The PDK used here is ASAP7 with modified .lib files: the timing, capacitance and power values were changed, while the .lef, .gds and wire RC files are unchanged. All results below are for the modified .lib, and differ from what the original PDK gives.

**config.mk**
```make
export PLATFORM = asap7
export DESIGN_NAME = fbus_regfile
export DESIGN_NICKNAME = d
export VERILOG_FILES = /design/src/rtl/fbus_regfile.sv
export SDC_FILE = /design/constraint.sdc
export NUM_CORES = 1
export LEC_CHECK = 0
export BC_NLDM_LIB_FILES = /design/modified/asap7sc7p5t_AO_RVT_FF_nldm_211120.lib /design/modified/asap7sc7p5t_INVBUF_RVT_FF_nldm_220122.lib /design/modified/asap7sc7p5t_OA_RVT_FF_nldm_211120.lib /design/modified/asap7sc7p5t_SIMPLE_RVT_FF_nldm_211120.lib /design/modified/asap7sc7p5t_SEQ_RVT_FF_nldm_220123.lib
export BUFFER_PORTS_ARGS = -buffer_cell BUFx2_ASAP7_75t_R
export CAP_MARGIN = 15
export CORE_MARGIN = 1
export CORE_UTILIZATION = 58
export CORNER = BC
export DETAILED_ROUTE_END_ITERATION = 12
export PLACE_DENSITY = 0.81
export SLEW_MARGIN = 40
export SYNTH_ARGS = -nofsm -noshare
export SYNTH_HDL_FRONTEND = slang
export SYNTH_SLANG_ARGS = --single-unit
```
**constraint.sdc**
```tcl
# times in ps, capacitances in fF
create_clock -name clk -period 305 [get_ports clk]
set_input_delay 45.75 -clock clk [delete_from_list [all_inputs] [get_ports clk]]
set_output_delay 45.75 -clock clk [all_outputs]
set_load 0.5 [all_outputs]
```
**src/rtl/fbus_regfile.sv**
```systemverilog
// MCU strobe-bus register file: synchronised writes land in shadow registers and
// commit atomically to the live bank when fcs deasserts. Readback port: FBUS_READBACK_EN.
module fbus_regfile #(
    parameter int unsigned   DW      = 16,
    parameter int unsigned   AW      = 3,
    parameter int unsigned   NREG    = 8,
    parameter logic [DW-1:0] RST_VAL = '0
) (
    input  logic                 clk,
    input  logic                 rst_n,
    input  logic [DW-1:0]        fdata,
    input  logic [AW-1:0]        faddr,
    input  logic                 fclk,
    input  logic                 fcs,
`ifdef FBUS_READBACK_EN
    input  logic                 frd,
    output logic [DW-1:0]        fq,
    output logic                 fq_oe,
`endif
    output logic [NREG*DW-1:0]   regs_flat,
    output logic                 upd,
    output logic [NREG-1:0]      upd_mask,
    output logic [7:0]           wr_cnt,
    output logic                 err_addr
);

    typedef enum logic [1:0] {
        ST_IDLE,
        ST_SEL,
        ST_COMMIT
    } state_t;

    state_t r_state;
    state_t w_state_nxt;

    logic [2:0]      r_fclk_s;
    logic [2:0]      r_fcs_s;
    logic [DW-1:0]   r_fdata_d0;
    logic [DW-1:0]   r_fdata_d1;
    logic [AW-1:0]   r_faddr_d0;
    logic [AW-1:0]   r_faddr_d1;
    logic [AW-1:0]   r_addr_q;
    logic            r_post_rst;
    logic            r_cs_armed;
    logic            r_csf_pend;

    logic [DW-1:0]   r_shadow [NREG];
    logic [DW-1:0]   r_live   [NREG];
    logic [NREG-1:0] r_dirty;
    logic [7:0]      r_cnt;
    logic            r_upd;
    logic [NREG-1:0] r_upd_mask;
    logic [7:0]      r_wr_cnt;
    logic            r_err;

    logic w_fall;
    logic w_csr;
    logic w_csf;
    logic w_addr_ok;
    logic w_wr;

    // Bit 0 is s0 (pin side), bit 2 is s2; data/address pairs stay aligned with s1.
    always_ff @(posedge clk) begin
        if (!rst_n) begin
            r_fclk_s   <= '0;
            r_fcs_s    <= '1;
            r_fdata_d0 <= '0;
            r_fdata_d1 <= '0;
            r_faddr_d0 <= '0;
            r_faddr_d1 <= '0;
            r_addr_q   <= '0;
            r_post_rst <= 1'b0;
            r_cs_armed <= 1'b0;
        end else begin
            r_fclk_s   <= {r_fclk_s[1:0], fclk};
            r_fcs_s    <= {r_fcs_s[1:0], fcs};
            r_fdata_d0 <= fdata;
            r_fdata_d1 <= r_fdata_d0;
            r_faddr_d0 <= faddr;
            r_faddr_d1 <= r_faddr_d0;
            if (r_fclk_s[1] && !r_fcs_s[1]) begin
                r_addr_q <= r_faddr_d1;
            end
            r_post_rst <= 1'b1;
            // A select that was already low across reset must not open a transaction.
            if (r_post_rst && r_fcs_s[0]) begin
                r_cs_armed <= 1'b1;
            end
        end
    end

    assign w_fall    = r_fclk_s[2] & ~r_fclk_s[1];
    assign w_csr     = ~r_fcs_s[2] & r_fcs_s[1];
    assign w_csf     = r_fcs_s[2] & ~r_fcs_s[1] & r_cs_armed;
    assign w_addr_ok = (32'(r_addr_q) < NREG);
    assign w_wr      = (r_state == ST_SEL) && w_fall;

    always_ff @(posedge clk) begin
        if (!rst_n) begin
            r_state    <= ST_IDLE;
            r_csf_pend <= 1'b0;
        end else begin
            r_state    <= w_state_nxt;
            r_csf_pend <= (r_state == ST_COMMIT) && w_csf;
        end
    end

    always_comb begin
        w_state_nxt = r_state;
        case (r_state)
            ST_IDLE:   if (w_csf || r_csf_pend) w_state_nxt = ST_SEL;
            ST_SEL:    if (w_csr) w_state_nxt = ST_COMMIT;
            ST_COMMIT: w_state_nxt = ST_IDLE;
            default:   w_state_nxt = ST_IDLE;
        endcase
    end

    always_ff @(posedge clk) begin
        if (!rst_n) begin
            for (int unsigned i = 0; i < NREG; i++) begin
                r_shadow[i] <= RST_VAL;
                r_live[i]   <= RST_VAL;
            end
            r_dirty    <= '0;
            r_cnt      <= '0;
            r_upd      <= 1'b0;
            r_upd_mask <= '0;
            r_wr_cnt   <= '0;
            r_err      <= 1'b0;
        end else begin
            r_upd <= 1'b0;
            if (w_wr) begin
                if (w_addr_ok) begin
                    for (int unsigned i = 0; i < NREG; i++) begin
                        if (r_addr_q == AW'(i)) begin
                            r_shadow[i] <= r_fdata_d1;
                            r_dirty[i]  <= 1'b1;
                        end
                    end
                    if (r_cnt != 8'hFF) begin
                        r_cnt <= r_cnt + 8'd1;
                    end
                end else begin
                    r_err <= 1'b1;
                end
            end
            if (r_state == ST_COMMIT) begin
                for (int unsigned i = 0; i < NREG; i++) begin
                    if (r_dirty[i]) begin
                        r_live[i] <= r_shadow[i];
                    end
                end
                r_upd_mask <= r_dirty;
                r_wr_cnt   <= r_cnt;
                r_upd      <= |r_dirty;
                r_dirty    <= '0;
                r_cnt      <= '0;
                if (|r_dirty) begin
                    r_err <= 1'b0;
                end
            end
        end
    end

    always_comb begin
        regs_flat = '0;
        for (int unsigned i = 0; i < NREG; i++) begin
            regs_flat[i*DW +: DW] = r_live[i];
        end
    end

    assign upd      = r_upd;
    assign upd_mask = r_upd_mask;
    assign wr_cnt   = r_wr_cnt;
    assign err_addr = r_err;

`ifdef FBUS_READBACK_EN
    logic [1:0]    r_frd_s;
    logic [DW-1:0] r_fq;
    logic          r_fq_oe;
    logic [DW-1:0] w_rd_word;
    logic          w_rd_en;

    // Unmatched (out-of-range) addresses fall through to zero.
    always_comb begin
        w_rd_word = '0;
        for (int unsigned i = 0; i < NREG; i++) begin
            if (r_addr_q == AW'(i)) begin
                w_rd_word = r_live[i];
            end
        end
    end

    assign w_rd_en = ~r_fcs_s[1] & r_frd_s[1];

    always_ff @(posedge clk) begin
        if (!rst_n) begin
            r_frd_s <= '0;
            r_fq    <= '0;
            r_fq_oe <= 1'b0;
        end else begin
            r_frd_s <= {r_frd_s[0], frd};
            r_fq_oe <= w_rd_en;
            if (w_rd_en) begin
                r_fq <= w_rd_word;
            end
        end
    end

    assign fq    = r_fq;
    assign fq_oe = r_fq_oe;
`endif

endmodule

```
**asap7_excerpts/config.mk**
```make
# Some lines of asap7/config.mk
# A value set with ?= is a default, which the design's own settings replace.
export DONT_USE_CELLS          = *x1p*_ASAP7* *xp*_ASAP7*
export DONT_USE_CELLS          += SDF* ICG*
export MIN_ROUTING_LAYER       ?= M2
export MIN_CLK_ROUTING_LAYER   ?= M4
export MAX_ROUTING_LAYER       ?= M7
```
**asap7_excerpts/tech.lef**
```lef
# Some lines of asap7/lef/asap7_tech_1x_201209.lef
LAYER M1
  TYPE ROUTING ;
  DIRECTION VERTICAL ;
  PITCH 0.036 ;
  WIDTH 0.018 ;
END M1
LAYER M2
  TYPE ROUTING ;
  DIRECTION HORIZONTAL ;
  WIDTH 0.018 ;
  PITCH 0.045 0.036 ;
END M2
LAYER M3
  TYPE ROUTING ;
  DIRECTION VERTICAL ;
  PITCH 0.036 ;
  WIDTH 0.018 ;
END M3
LAYER M4
  TYPE ROUTING ;
  DIRECTION HORIZONTAL ;
  PITCH 0.048 ;
  WIDTH 0.024 ;
END M4
LAYER M5
  TYPE ROUTING ;
  DIRECTION VERTICAL ;
  PITCH 0.048 ;
  WIDTH 0.024 ;
END M5
LAYER M6
  TYPE ROUTING ;
  DIRECTION HORIZONTAL ;
  PITCH 0.064 ;
  WIDTH 0.032 ;
END M6
LAYER M7
  TYPE ROUTING ;
  DIRECTION VERTICAL ;
  PITCH 0.064 ;
  WIDTH 0.032 ;
  TYPE ROUTING ;
  DIRECTION VERTICAL ;
END M7
# Some lines of asap7/lef/asap7sc7p5t_28_R_1x_220121a.lef
SITE asap7sc7p5t
  CLASS CORE ;
  SIZE 0.054 BY 0.270 ;
END asap7sc7p5t
```
**asap7_excerpts/setRC.tcl**
```tcl
# Some lines of asap7/setRC.tcl
# kohm/um and fF/um, for estimates until the routed wires are extracted.
set_layer_rc -layer M2 -resistance 4.62311E-02 -capacitance 1.84542E-01
set_layer_rc -layer M3 -resistance 3.63251E-02 -capacitance 1.53955E-01
set_layer_rc -layer M4 -resistance 2.03083E-02 -capacitance 1.89434E-01
set_layer_rc -layer M5 -resistance 1.93005E-02 -capacitance 1.71593E-01
set_layer_rc -layer M6 -resistance 1.18619E-02 -capacitance 1.76146E-01
set_layer_rc -layer M7 -resistance 1.25311E-02 -capacitance 1.47030E-01
set_wire_rc -signal -resistance 3.23151E-02 -capacitance 1.73323E-01
set_wire_rc -clock -resistance 5.13971E-02 -capacitance 1.44549E-01
```
**asap7_excerpts/modified/cells.lib**
```liberty
/* modified .lib: these are not the original PDK's values */
/* Excerpt of the modified library that the flow read. It holds, for a selection of cell families,
   the type with the most instances after synthesis of the first run. It also covers part of the
   worst setup path after layout of the first run. Some of that path's arcs have their delay table,
   with only the index points near the path's slews and loads. Of an arc's conditions, only those
   that set its delay on the path are kept. The other tables are samples, cut to their first index
   points. All files have the units and conditions of the first. Everything else is left out. */
/* /design/modified/asap7sc7p5t_AO_RVT_FF_nldm_211120.lib (modified) */
library (asap7sc7p5t_AO_RVT_FF_nldm_211120) {
  delay_model : table_lookup;
  capacitive_load_unit (1,ff);
  leakage_power_unit : "1pW";
  time_unit : "1ps";
  voltage_unit : "1V";
  nom_voltage : 0.77;
  lu_table_template (delay_template_7x7_x1) {
    variable_1 : input_net_transition;
    variable_2 : total_output_net_capacitance;
  }
  cell (AO21x1_ASAP7_75t_R) {
    area : 0.08748;
    leakage_power () {
      value : 45.1083;
    }
    pin (Y) {
      direction : output;
      function : "(A1 * A2) + (B)";
      timing () {
        related_pin : "A1";
        timing_sense : positive_unate;
        timing_type : combinational;
        cell_rise (delay_template_7x7_x1) {
          index_1 ("5, 10, 20");
          index_2 ("0.72, 1.44");
          values ( \
            "15.628, 18.511", \
            "16.7408, 19.6285", \
            "18.5831, 21.5237" \
          );
        }
      }
    }
    pin (A1) {
      direction : input;
      capacitance : 0.725409;
    }
    pin (A2) {
      direction : input;
      capacitance : 0.741982;
    }
    pin (B) {
      direction : input;
      capacitance : 0.742322;
    }
  }
}
/* /design/modified/asap7sc7p5t_INVBUF_RVT_FF_nldm_220122.lib (modified) */
library (asap7sc7p5t_INVBUF_RVT_FF_nldm_211120) {
  lu_table_template (delay_template_7x7_x1) {
    variable_1 : input_net_transition;
    variable_2 : total_output_net_capacitance;
  }
  power_lut_template (power_template_7x7_x1) {
    variable_1 : input_transition_time;
    variable_2 : total_output_net_capacitance;
  }
  cell (BUFx2_ASAP7_75t_R) {
    area : 0.0729;
    leakage_power () {
      value : 89.588;
    }
    pin (Y) {
      direction : output;
      function : "A";
      timing () {
        related_pin : "A";
        timing_sense : positive_unate;
        timing_type : combinational;
        cell_rise (delay_template_7x7_x1) {
          index_1 ("5, 10, 20");
          index_2 ("1.44, 2.88, 5.76");
          values ( \
            "12.5763, 14.8429, 18.862", \
            "14.0875, 16.3483, 20.3698", \
            "16.7655, 19.0122, 23.0235" \
          );
        }
      }
    }
    pin (A) {
      direction : input;
      capacitance : 0.663598;
    }
  }
  cell (INVx1_ASAP7_75t_R) {
    area : 0.04374;
    leakage_power () {
      value : 25.1145;
    }
    pin (Y) {
      direction : output;
      function : "!A";
      timing () {
        related_pin : "A";
        timing_sense : negative_unate;
        timing_type : combinational;
        cell_fall (delay_template_7x7_x1) {
          index_1 ("20, 40");
          index_2 ("5.76, 11.52");
          values ( \
            "19.7618, 32.0249", \
            "25.3424, 38.0434" \
          );
        }
      }
      internal_power () {
        related_pin : "A";
        rise_power (power_template_7x7_x1) {
          index_1 ("5, 10");
          index_2 ("0.72, 1.44");
          values ( \
            "0.171725, 0.176861", \
            "0.165342, 0.168433" \
          );
        }
      }
    }
    pin (A) {
      direction : input;
      capacitance : 0.847808;
    }
  }
}
/* /design/modified/asap7sc7p5t_OA_RVT_FF_nldm_211120.lib (modified) */
library (asap7sc7p5t_OA_RVT_FF_nldm_211120) {
  lu_table_template (delay_template_7x7_x1) {
    variable_1 : input_net_transition;
    variable_2 : total_output_net_capacitance;
  }
  power_lut_template (power_template_7x7_x1) {
    variable_1 : input_transition_time;
    variable_2 : total_output_net_capacitance;
  }
  cell (OA211x2_ASAP7_75t_R) {
    area : 0.11664;
    leakage_power () {
      value : 73.6129;
    }
    pin (Y) {
      direction : output;
      function : "(A1 * B * C) + (A2 * B * C)";
      internal_power () {
        related_pin : "C";
        when : "(!A1 * A2 * B)";
        rise_power (power_template_7x7_x1) {
          index_1 ("5, 10, 20");
          index_2 ("1.44, 2.88");
          values ( \
            "0.232196, 0.238266", \
            "0.230043, 0.235908", \
            "0.22737, 0.232325" \
          );
        }
      }
    }
    pin (A1) {
      direction : input;
      capacitance : 0.698104;
    }
    pin (A2) {
      direction : input;
      capacitance : 0.735841;
    }
    pin (B) {
      direction : input;
      capacitance : 0.563752;
    }
    pin (C) {
      direction : input;
      capacitance : 0.576967;
    }
  }
  cell (OAI22x1_ASAP7_75t_R) {
    area : 0.1458;
    pin (Y) {
      direction : output;
      function : "(!A1 * !A2) + (!B1 * !B2)";
      timing () {
        related_pin : "B1";
        timing_sense : negative_unate;
        timing_type : combinational;
        when : "(A1 * A2 * !B2)";
        cell_rise (delay_template_7x7_x1) {
          index_1 ("40, 80, 160");
          index_2 ("0.72, 1.44, 2.88");
          values ( \
            "20.8, 24.1996, 30.2695", \
            "26.8921, 31.0995, 38.3765", \
            "36.2084, 41.4026, 50.5659" \
          );
        }
      }
    }
    pin (A1) {
      direction : input;
      capacitance : 1.54496;
    }
    pin (A2) {
      direction : input;
      capacitance : 1.7224;
    }
    pin (B1) {
      direction : input;
      capacitance : 1.42466;
    }
    pin (B2) {
      direction : input;
      capacitance : 1.61155;
    }
  }
}
/* /design/modified/asap7sc7p5t_SIMPLE_RVT_FF_nldm_211120.lib (modified) */
library (asap7sc7p5t_SIMPLE_RVT_FF_nldm_250407) {
  lu_table_template (delay_template_7x7) {
    variable_1 : input_net_transition;
    variable_2 : total_output_net_capacitance;
  }
  cell (AND2x2_ASAP7_75t_R) {
    area : 0.08748;
    cell_leakage_power : 63.0588;
    leakage_power () {
      value : 63.0588;
    }
    pin (Y) {
      direction : output;
      function : "(A * B)";
      timing () {
        related_pin : "A";
        timing_sense : positive_unate;
        timing_type : combinational;
        cell_rise (delay_template_7x7) {
          index_1 ("5, 10");
          index_2 ("1.44, 2.88");
          values ( \
            "14.3666, 16.8266", \
            "15.3255, 17.7832" \
          );
        }
      }
    }
    pin (A) {
      direction : input;
      capacitance : 0.712564;
    }
    pin (B) {
      direction : input;
      capacitance : 0.727034;
    }
  }
  cell (NAND2x1_ASAP7_75t_R) {
    area : 0.08748;
    cell_leakage_power : 46.0044;
    leakage_power () {
      value : 46.0044;
    }
    pin (Y) {
      direction : output;
      function : "(!A) + (!B)";
      timing () {
        related_pin : "A";
        timing_sense : negative_unate;
        timing_type : combinational;
        cell_rise (delay_template_7x7) {
          index_1 ("5, 10");
          index_2 ("0.72, 1.44, 2.88");
          values ( \
            "13.1058, 16.4897, 23.0673", \
            "15.8758, 19.2799, 25.9023" \
          );
        }
      }
    }
    pin (A) {
      direction : input;
      capacitance : 1.55373;
    }
    pin (B) {
      direction : input;
      capacitance : 1.55599;
    }
  }
  cell (NOR2x1_ASAP7_75t_R) {
    area : 0.08748;
    cell_leakage_power : 48.1665;
    leakage_power () {
      value : 48.1665;
    }
    pin (Y) {
      direction : output;
      function : "(!A * !B)";
      timing () {
        related_pin : "A";
        timing_sense : negative_unate;
        timing_type : combinational;
        cell_rise (delay_template_7x7) {
          index_1 ("5, 10");
          index_2 ("0.72, 1.44, 2.88");
          values ( \
            "8.71783, 11.145, 15.8923", \
            "10.2837, 12.7884, 17.5594" \
          );
        }
      }
    }
    pin (A) {
      direction : input;
      capacitance : 1.10033;
    }
    pin (B) {
      direction : input;
      capacitance : 1.11523;
    }
  }
  cell (OR2x2_ASAP7_75t_R) {
    area : 0.08748;
    pin (Y) {
      direction : output;
      function : "(A) + (B)";
      timing () {
        related_pin : "B";
        timing_sense : positive_unate;
        timing_type : combinational;
        cell_fall (delay_template_7x7) {
          index_1 ("40, 80");
          index_2 ("11.52, 23.04, 46.08");
          values ( \
            "57.1326, 76.9411, 115.872", \
            "66.7651, 86.8158, 125.799" \
          );
        }
      }
    }
    pin (A) {
      direction : input;
      capacitance : 0.585601;
    }
    pin (B) {
      direction : input;
      capacitance : 0.583483;
    }
  }
  cell (OR3x1_ASAP7_75t_R) {
    area : 0.08748;
    cell_leakage_power : 64.798;
    leakage_power () {
      value : 64.798;
    }
    pin (Y) {
      direction : output;
      function : "(A) + (B) + (C)";
    }
    pin (A) {
      direction : input;
      capacitance : 0.666769;
    }
    pin (B) {
      direction : input;
      capacitance : 0.625451;
    }
    pin (C) {
      direction : input;
      capacitance : 0.659193;
    }
  }
  cell (OR3x2_ASAP7_75t_R) {
    area : 0.10206;
    pin (Y) {
      direction : output;
      function : "(A) + (B) + (C)";
      timing () {
        related_pin : "C";
        timing_sense : positive_unate;
        timing_type : combinational;
        cell_fall (delay_template_7x7) {
          index_1 ("20, 40, 80");
          index_2 ("5.76, 11.52");
          values ( \
            "50.2557, 61.7445", \
            "54.7278, 66.2837", \
            "61.7243, 73.5241" \
          );
        }
      }
    }
    pin (A) {
      direction : input;
      capacitance : 0.667662;
    }
    pin (B) {
      direction : input;
      capacitance : 0.625397;
    }
    pin (C) {
      direction : input;
      capacitance : 0.656276;
    }
  }
  cell (TIELOx1_ASAP7_75t_R) {
    area : 0.04374;
    cell_leakage_power : 1.22086;
    leakage_power () {
      value : 1.22086;
    }
    pin (L) {
      direction : output;
      function : "0";
    }
  }
}
/* /design/modified/asap7sc7p5t_SEQ_RVT_FF_nldm_220123.lib (modified) */
library (asap7sc7p5t_SEQ_RVT_FF_nldm_220123) {
  lu_table_template (delay_template_7x7) {
    variable_1 : input_net_transition;
    variable_2 : total_output_net_capacitance;
  }
  power_lut_template (passive_power_template_7x1) {
    variable_1 : input_transition_time;
  }
  cell (DFFHQNx1_ASAP7_75t_R) {
    area : 0.2916;
    leakage_power () {
      value : 87.4048;
    }
    pin (QN) {
      direction : output;
      function : "IQN";
      timing () {
        related_pin : "CLK";
        timing_sense : non_unate;
        timing_type : rising_edge;
        cell_rise (delay_template_7x7) {
          index_1 ("5, 10, 20");
          index_2 ("1.44, 2.88");
          values ( \
            "38.5696, 44.2342", \
            "40.1641, 45.8351", \
            "42.874, 48.5375" \
          );
        }
      }
    }
    pin (CLK) {
      direction : input;
      capacitance : 0.53767;
      internal_power () {
        when : "(!D * !QN)";
        fall_power (passive_power_template_7x1) {
          index_1 ("5, 10, 20");
          values ( \
            "1.11681, 1.10779, 1.09977" \
          );
        }
      }
    }
    pin (D) {
      direction : input;
      capacitance : 0.639991;
    }
    ff (IQN,IQNN) {
      clocked_on : "CLK";
      next_state : "!D";
    }
  }
}
```
(results with the modified .lib)
# The excerpt's cells in the synthesized netlist of the first run
synth_cell_usage:
  columns: ["cell_type", "count", "total_area_um2"]
  rows:
  - ["DFFHQNx1", 341, 99.436]
  - ["INVx1", 307, 13.428]
  - ["OA211x2", 148, 17.263]
  - ["AO21x1", 139, 12.160]
  - ["OR3x1", 102, 8.923]
  - ["BUFx2", 86, 6.269]
  - ["NAND2x1", 29, 2.537]
  - ["NOR2x1", 26, 2.274]
  - ["OAI22x1", 24, 3.499]
  - ["AND2x2", 24, 2.100]
  - ["OR2x2", 10, 0.875]
  - ["OR3x2", 1, 0.102]
  - ["TIELOx1", 1, 0.044]
  - ["types not in the excerpt (16)", 162, 18.560]
  - ["all cells", 1400, 187.470]

# Worst setup path after layout of the first run, arc by arc
# With extracted wires. A load is pins plus wire; the timer also models wire resistance, so a delay can differ from the table's value at that load.
layout_path_start:
  path_kind: "register to register"
  launch_clock_arrival_ps: 69.2
layout_path_arcs:
  columns: ["cell_type", "arc", "edge_in_out", "input_wire_delay_ps", "in_slew_ps", "load_cap_fF", "cell_delay_ps", "out_arrival_ps"]
  rows:
  - ["DFFHQNx1", "CLK->QN", "rise->rise", 0.0, 13.2, 1.81, 42.5, 111.7]
  - ["INVx1", "A->Y", "rise->fall", 0.1, 20.5, 6.33, 20.8, 132.6]
  - ["OR3x2", "C->Y", "fall->fall", 0.6, 33.3, 8.78, 58.5, 191.7]
  - ["OR2x2", "B->Y", "fall->fall", 1.4, 44.7, 27.94, 81.7, 274.7]
  - ["OAI22x1", "B1->Y", "fall->rise", 10.6, 120.1, 0.77, 31.9, 317.2]
layout_capture:
  t_arrival_ps: 317.2
  t_required_ps: 358.0
  slack_ps: 40.8

(results with the modified .lib)
==> results of run 1 <==
## cells in the mapped netlist
master / instances
DFFHQNx1: 341
INVx1: 307
OA211x2: 148
AO21x1: 139
OR3x1: 102
OAI21x1: 100
BUFx2: 86
NAND2x1: 29
NOR2x1: 26
AND2x2: 24
OAI22x1: 24
BUFx3: 18
OR2x2: 10
AOI21x1: 9
AND4x1: 7
AND3x1: 5
OA21x2: 5
AOI211x1: 3
OR4x1: 3
AND5x1: 2
AND5x2: 2
BUFx6f: 2
INVx2: 2
AO22x1: 1
NOR2x2: 1
NOR3x1: 1
OR3x2: 1
OR5x1: 1
TIELOx1: 1
## metal layers
| layer | up-vias | wire length (µm) | share of wire | global-route usage |
|---|---|---|---|---|
| M7 | - | 0 | 0 | 0 |
| M6 | 0 | 0 | 0 | 0 |
| M5 | 0 | 88 | 0.024 | 0.0208 |
| M4 | 120 | 353 | 0.097 | 0.0272 |
| M3 | 774 | 1770 | 0.49 | 0.211 |
| M2 | 6525 | 1420 | 0.39 | 0.264 |
| M1 | 4895 | - | - | - |
## timing repair
action                                 4_1_cts  5_1_grt
resized for setup                            0        0
endpoints found under the hold margin       21        1
hold buffers                                41        1
## final cells by class
class	instances	area [µm²]
Clock buffer	54	7.96
Clock inverter	5	0.335
Fill cell	1572	110
Multi-Input combinational cell	643	66.3
Inverter	309	13.6
Tap cell	132	3.85
Tie cell	1	0.0437
Timing Repair Buffer	241	18.4
Sequential cell	341	99.4
## power groups by stage
stage                     Clock [µW]  Sequential, µW  Combinational (µW)
after floorplan                    0            2680                69.7
after global placement             0            2680                82.6
after global routing            1600            2600                 103
after CTS                       1550            2600                98.5
final                           1550            2600                99.7
after detailed placement           0            2680                82.7
## critical path, delay by kind of cell, from the launching register on
kind / cells / cell delay (ps)
AND/OR/NAND/NOR: 2 / 140
flip-flops: 1 / 42
AO/OA/AOI/OAI: 1 / 32
buffers and inverters: 1 / 21
## logic make-up after synthesis
| kind of cell | after synthesis | share of synthesized area |
|---|---|---|
| buffers and inverters | 415 | 0.116 |
| AOI/OAI and AO/OA | 429 | 0.250 |
| other | 1 | 0.000233 |
| and+or+nand+nor | 214 | 0.104 |
| DFF | 341 | 0.530 |
## stage by stage
stage,power (µW),setup slack (ps),utilization
after detailed placement,2770,45.0,0.621
after floorplan,2750,79.9,-
after global routing,4300,35.9,0.657
after global placement,2760,47.7,0.621
after CTS,4250,44.2,0.657
final,4250,40.8,0.657
## path summary, 6_finish.rpt
check	startpoint	end	slack [ps]	depth (start not counted)
worst max-delay path	r_state[0]$_SDFFE_PN0P_	r_live[1][55]$_SDFFCE_PN0P_	41	4
worst min-delay path	fcs	r_fcs_s[0]$_SDFF_PN1_	7	3
worst max register to register	r_state[0]$_SDFFE_PN0P_	r_live[1][55]$_SDFFCE_PN0P_	41	4
worst min register to register	r_fdata_d0[13]$_SDFF_PN0_	r_fdata_d1[13]$_SDFF_PN0_	32	1
## registers in the layout, summed over array words and instances, names as in the netlist, 8 cells and up
name        flops
r_dirty         8
r_cnt           8
r_fdata_d1     16
r_live        128
r_shadow      128
wr_cnt          8
r_fdata_d0     16
upd_mask        8
## placed cells by master (no fill, tap or decap)
master / synthesis / final
AND2x2: 24 / 24
AND3x1: 5 / 5
AND4x1: 7 / 7
AND5x1: 2 / 2
AND5x2: 2 / 2
AO21x1: 139 / 139
AO22x1: 1 / 1
AOI211x1: 3 / 3
AOI21x1: 9 / 9
BUFx2: 86 / 219
BUFx3: 18 / 27
BUFx4: 0 / 5
BUFx6f: 2 / 6
BUFx8: 0 / 38
DFFHQNx1: 341 / 341
INVx1: 307 / 307
INVx2: 2 / 4
INVx3: 0 / 2
INVx4: 0 / 1
NAND2x1: 29 / 29
NOR2x1: 26 / 26
NOR2x2: 1 / 1
NOR3x1: 1 / 1
OA211x2: 148 / 148
OA21x2: 5 / 5
OAI21x1: 100 / 100
OAI22x1: 24 / 24
OR2x2: 10 / 10
OR3x1: 102 / 102
OR3x2: 1 / 1
OR4x1: 3 / 3
OR5x1: 1 / 1
TIELOx1: 1 / 1
==> out/results.ini, run 1 <==
[cts]
cts_tree=built
htree_levels=2
clockBufferDepth=3
numCtsBuffers=34
clk_pin_slew_ps=13
clock_sinks=341
root_buffer=BUFx4
clk_latency_ps=70
postCtsSetupBuffers=0

[worst_setup_path]
slowest_delay_ps=82
worstSetupEndpointType=flip-flop
worstSetupPathType=reg2reg
cp_cell_sequence=INVx1 -> OR3x2 -> OR2x2 -> OAI22x1
critPathMaxFanout=17
cp_data_required_time_ps=358
cp-start-kind=flip-flop
cp.arrival_ps=317
slowest_stage=OR2x2

[power]
p_leak_uw=0.0974
irDropWorstVdd_v=0.00546
p_seq_frac=0.612
combPwrFrac=0.023
p_int_uw=3590
clkPwrFrac=0.365
cellPowerDensity_mw_per_mm2=20200
power.switching_uw=655
sw_frac_of_total=0.154

[timing]
finalCritPeriodShare=0.866
fin_crit_ps=264
rsz0062_at_grt=no
skew_ps=5.05
slew_viol_final=0
max_freq_mhz=3790
report.final.setup_viol=0
slew_headroom=0.471
hold_viol_final=0
worst_slew_pin_slew_ps=169
whs_ps=7.42
setup-tns-final_ps=0

[global_routing]
grt_remaining_overflow=0
first_global_vias=11200
grt_pass1_wl_um=5680
track_usage=0.107
grt_start_max_net_pins=86

[run_status]
status=completed

[place]
place_area_um2=199
dp.cells=1625
dpl.hpwl_um=2380
portBuffers=167
gp_congestion=0.552

[hold_path]
hp-class=in2reg

[yosys]
yosysUniqueCellTypes=29
synth_area_um2=187
synth_area_leaders=DFFHQNx1 53%, OA211x2 9.2%, INVx1 7.2%, AO21x1 6.5%, OAI21x1 6.2%
synth_seq_area_share=0.530
yosysWarningCount=1
synth_seq_cells=341
synth_top_area_share=0.530
postSynthAreaPerCell_um2=0.134
syn_nets=1423
yosys.area.top_type=DFFHQNx1
netlist_instances=1400

[floorplanning]
die_area_um2=399
initial_core_util=0.587
die_x_um=20.0
coreArea_um2=319
rows=66
pin_count=169
die_y_um=20.0

[final_layout]
area_delta_synth_final_pct=12.0
diodes=0
fin_nets=1594
finalNonFillerCells=1726
stdcell_area_um2=210
drive_above_1_share=0.309

[detailed_routing]
drt-pass1-iter-count=4
ant_nets=0
drtIter0Drc=384
wire_per_inst_um=2.10
drc_errors=0
routed_via_density=7.13
via_count=12300
wl_um=3630

[job]
drv_cap=0

(Power assumes the default switching activity.)
==> run 2, diff against run 1 <==
- CORE_MARGIN: 1 -> 3
(results with the modified .lib)
==> run 2 against run 1 <==
Net effect: wire length increased by 14%; highest routed layer unchanged; critical path depth unchanged; critical path type unchanged; sequential share of layout area is essentially flat; clock-buffer cell count fell by 2; clock power hardly changed; non-clock buffer count up 2; total power down 0.14%; cell count fell by 0.12%; utilization is 1.0 points higher; flip-flop and latch count unchanged; register-to-register slack worse by 3 ps; cell area hardly changed.
==> out/results.ini, run 2 (synthesized netlist as in run 1, its figures left out) <==
[timing]
slew_viol_final=0
finalCritPeriodShare=0.877
hold_viol_final=0
rsz0062_at_grt=no
fin_ws_ps=37.5
fin_crit_ps=268
skew_ps=5.27
setup-tns-final_ps=0
slew_headroom=0.597
max_freq_mhz=3740
report.final.setup_viol=0
worst_slew_pin_slew_ps=129

[floorplanning]
pin_count=169
die_y_um=24.0
die_area_um2=575
rows=65
coreArea_um2=315
die_x_um=24.0
initial_core_util=0.596

[global_routing]
track_usage=0.0826
first_global_vias=11400
grt_remaining_overflow=0
grt_pass1_wl_um=6230
grt_start_max_net_pins=81

[worst_setup_path]
reg2reg_depth=4
crit_path_start=r_cnt[0]$_SDFFE_PP0P_
regToRegEndpoint=r_cnt[6]$_SDFFE_PP0P_
worstReg2RegStart=r_cnt[0]$_SDFFE_PP0P_
slowest_delay_ps=86
cp_data_required_time_ps=363
path_buf_inv=0
cp_cell_sequence=OR4x1 -> OR5x1 -> OA21x2 -> AOI211x1
worstSetupEndpointType=flip-flop
endpoint=r_cnt[6]$_SDFFE_PP0P_
critPathMaxFanout=7
cp.arrival_ps=326
cp_top_family=simple AND/OR/NAND/NOR gates
reg2reg_slack_ps=37
cp-start-kind=flip-flop
path_depth=4
slowest_stage=OR5x1
worstSetupPathType=reg2reg

[final_layout]
final_cell_mix=341 x DFFHQNx1, 307 x INVx1, 217 x BUFx2
fill_cells=1597
drive_above_1_share=0.309
area_delta_synth_final_pct=11.9
regArea_um2=99.4
diodes=0
fin_nets=1597
multi_input_area_um2=66.3
reg_top3=r_live x128, r_shadow x128
final_common_cell=DFFHQNx1

[place]
dpl.hpwl_um=2820
dp_slack_ps=36.4
portBuffers=167
gp_congestion=0.548

[cts]
clock_sinks=341
htree_levels=2
cts_resized=0
root_buffer=BUFx4
clk_latency_ps=71
numCtsBuffers=35
clockBufferDepth=3
cts_tree=built
clk_pin_slew_ps=12
postCtsSetupBuffers=0

[detailed_routing]
m2_length_um=1520
drt-pass1-iter-count=4
wl_m3_um=1950
wire_per_inst_um=2.39
wl_m4_um=548
via_count=12300
drtIter0Drc=433
top_layer=M5
routed_via_density=7.16
drc_errors=0
ant_nets=0
wl_um=4120

[power]
cellPowerDensity_mw_per_mm2=20200
irDropWorstVdd_v=0.00524
p_leak_uw=0.0974

[hold_path]
hp-class=in2reg

[run_status]
status=completed

[job]
drv_cap=0

-- run 2: cell count changes in the layout (fill, tap and decap cells not counted) --
cell / before / now
BUFx6f: 6 / 2
BUFx16f: 0 / 1
INVx5: 0 / 1
INVx2: 4 / 5
INVx4: 1 / 0
BUFx3: 27 / 32
INVx3: 2 / 1
BUFx2: 219 / 217
-- run 2: metal layers --
layer,vias up,GRT usage
M3,821,0.163
M4,123,0.0354
M1,4898,-
M6,0,0
M5,0,0.0159
M2,6507,0.186
M7,-,0
-- run 2: worst min path at each step --
stage | startpoint | to | slack, ps | cells past startpoint
floorplan | r_faddr_d0[0]$_SDFF_PN0_ | r_faddr_d1[0]$_SDFF_PN0_ | 33 | 1
global placement | r_fdata_d0[8]$_SDFF_PN0_ | r_fdata_d1[8]$_SDFF_PN0_ | 33 | 1
detailed placement | r_faddr_d0[2]$_SDFF_PN0_ | r_faddr_d1[2]$_SDFF_PN0_ | 33 | 1
CTS | rst_n | r_post_rst$_DFF_P_ | 2 | 2
global route | rst_n | r_post_rst$_DFF_P_ | 2 | 2
finish | rst_n | r_post_rst$_DFF_P_ | 4 | 2
-- run 2: metrics by stage --
step	hold WS [ps]	utilization	instance area (µm²)	instances	total power (µW)
after floorplan	33.1	-	187	1400	2750
after global placement	33.2	0.630	198	1624	2760
after detailed placement	33.4	0.630	198	1624	2770
after CTS	1.69	0.666	210	1723	4240
after global routing	2.21	0.667	210	1724	4300
final	4.03	0.667	210	1724	4240
-- run 2: report_power, final --
group | total, µW | switching (µW) | internal (µW)
logic | 102 | 61.7 | 40.7
clock network | 1540 | 592 | 949
registers | 2600 | 5.84 | 2590
total | 4240 | 659 | 3580
-- run 2: area by class of cell --
| cell class | count | area share |
|---|---|---|
| tap | 130 | 0.0181 |
| multi-input combinational | 643 | 0.316 |
| inverter | 309 | 0.0646 |
| sequential | 341 | 0.474 |
| tie | 1 | 0.000208 |
| clock buffer | 52 | 0.0372 |
| clock inverter | 5 | 0.00160 |
| timing repair buffer | 243 | 0.0885 |
-- run 2: what timing repair did --
action,4_1_cts,5_1_grt
endpoints found under the setup margin,0,0
hold buffers,42,0
hold endpoints to repair,22,0
==> run 3, diff against run 2 <==
- clock period: 305 -> 270 ps (I/O delays scaled with it)
(results with the modified .lib)
==> run 3 against run 2 <==
Net effect: worst setup slack worse by 7.3 ps; die area stayed put; highest routed layer unchanged; largest power group unchanged; via count is 0.18% higher; utilization is 0.53 points higher; critical path type unchanged.
==> out/results.ini, run 3 (synthesized netlist as in run 1, its figures left out) <==
[run_status]
status=completed

[floorplanning]
die_area_um2=575
die_x_um=24.0
rows=65
die_y_um=24.0
initial_core_util=0.596
pin_count=169
coreArea_um2=315

[worst_setup_path]
worstSetupPathType=reg2reg
cp_data_required_time_ps=324
regToRegEndpoint=r_live[1][58]$_SDFFCE_PN0P_
worstSetupEndpointType=flip-flop
cp-start-kind=flip-flop
critPathMaxFanout=17
reg2reg_depth=5
reg2reg_slack_ps=30
cp.arrival_ps=294
worstReg2RegStart=r_state[0]$_SDFFE_PN0P_

[cts]
root_buffer=BUFx4
clockBufferDepth=3
htree_levels=2
postCtsSetupBuffers=0
numCtsBuffers=35
clk_latency_ps=71
clock_sinks=341
cts_tree=built
clk_pin_slew_ps=13

[global_routing]
first_global_vias=11300
grt_pass1_wl_um=6220
grt_start_max_net_pins=121
track_usage=0.0824
grt_remaining_overflow=0

[timing]
worst_slew_pin_slew_ps=137
rsz0062_at_grt=no
skew_ps=4.82
max_freq_mhz=4170
slew_viol_final=0
setup-tns-final_ps=0
slew_headroom=0.571
hold_viol_final=0
report.final.setup_viol=0
fin_crit_ps=240
finalCritPeriodShare=0.888

[power]
finalPower_uw=4840
irDropWorstVdd_v=0.00614
p_leak_uw=0.100
cellPowerDensity_mw_per_mm2=22900

[final_layout]
final_common_cell=DFFHQNx1
final_cell_mix=341 x DFFHQNx1, 307 x INVx1, 221 x BUFx2
area_delta_synth_final_pct=12.8
reg_top3=r_live x128, r_shadow x128
finalNonFillerCells=1738
stdcell_area_um2=212
diodes=0
fin_nets=1609
drive_above_1_share=0.315
utilization=0.672

[hold_path]
hp-class=in2reg
holdPathEnd=r_faddr_d0[2]$_SDFF_PN0_
min-delay-start=faddr[2]
hold_path_depth=4

[place]
portBuffers=167
dp.cells=1632
place_area_um2=199
dpl.hpwl_um=2820
gp_congestion=0.556

[detailed_routing]
via_count=12400
wl_um=4110
wire_per_inst_um=2.36
ant_nets=0
drc_errors=0
drtIter0Drc=419
drt-pass1-iter-count=4
routed_via_density=7.12

[job]
drv_cap=0

==> run 3: changes by cell type in the layout (fill, tap and decap cells not counted) <==
cell,delta
BUFx6f,+6
BUFx2,+4
BUFx3,+2
BUFx8,+2
INVx3,+1
INVx5,-1
==> run 3: timing repair <==
action                                 CTS  global route
endpoints found under the hold margin   21             5
setup endpoints to repair                0             0
hold buffers                            41             5
resized for setup                        0             0
==> run 3: stage by stage <==
step                      setup slack [ps]  hold slack, ps
after detailed placement              22.5            33.4
after global routing                  22.0          0.0955
after CTS                             32.0           0.687
after floorplan                       44.9            30.9
final                                 30.2            3.58
after global placement                21.5            33.1
==> run 3: cell type report <==
cell class	instances	area (µm²)
timing repair buffer	255	19.9
tie	1	0.0437
fill	1543	103
clock inverter	5	0.306
clock buffer	54	8.16
inverter	309	13.6
tap	130	3.79
sequential	341	99.4
multi-input combinational	643	66.3
==> run 3: worst max-delay path by stage <==
stage / from / endpoint / slack [ps] / cells past startpoint
6_report: r_state[0]$_SDFFE_PN0P_ / r_live[1][58]$_SDFFCE_PN0P_ / 30 / 5
5_1_grt: r_state[0]$_SDFFE_PN0P_ / r_live[1][57]$_SDFFCE_PN0P_ / 22 / 5
4_1_cts: r_cnt[1]$_SDFFE_PP0P_ / r_cnt[6]$_SDFFE_PP0P_ / 32 / 5
3_5_place_dp: rst_n / r_live[1][55]$_SDFFCE_PN0P_ / 23 / 6
3_3_place_gp: rst_n / r_live[1][55]$_SDFFCE_PN0P_ / 22 / 6
2_1_floorplan: r_cnt[1]$_SDFFE_PP0P_ / r_cnt[7]$_SDFFE_PP0P_ / 45 / 5
==> run 3: critical path: stages, from the launching register on <==
cell and delay, ps:
DFFHQNx1 42, INVx1 20, OR3x2 57, OR2x2 37
BUFx3 31, OAI22x1 24
==> run 3: report_power, final <==
part	switching [µW]	total, µW	internal, µW
Clock	670	1790	1120
Sequential	6.59	2940	2930
Combinational	70.1	117	47.3
==> run 3: routing by layer <==
| layer | GRT usage | wire length [µm] | vias up |
|---|---|---|---|
| M1 | - | - | 4924 |
| M2 | 0.184 | 1530 | 6487 |
| M3 | 0.162 | 1920 | 818 |
| M4 | 0.0359 | 522 | 142 |
| M5 | 0.0190 | 133 | 0 |
| M6 | 0 | 0 | 0 |
| M7 | 0 | 0 | - |
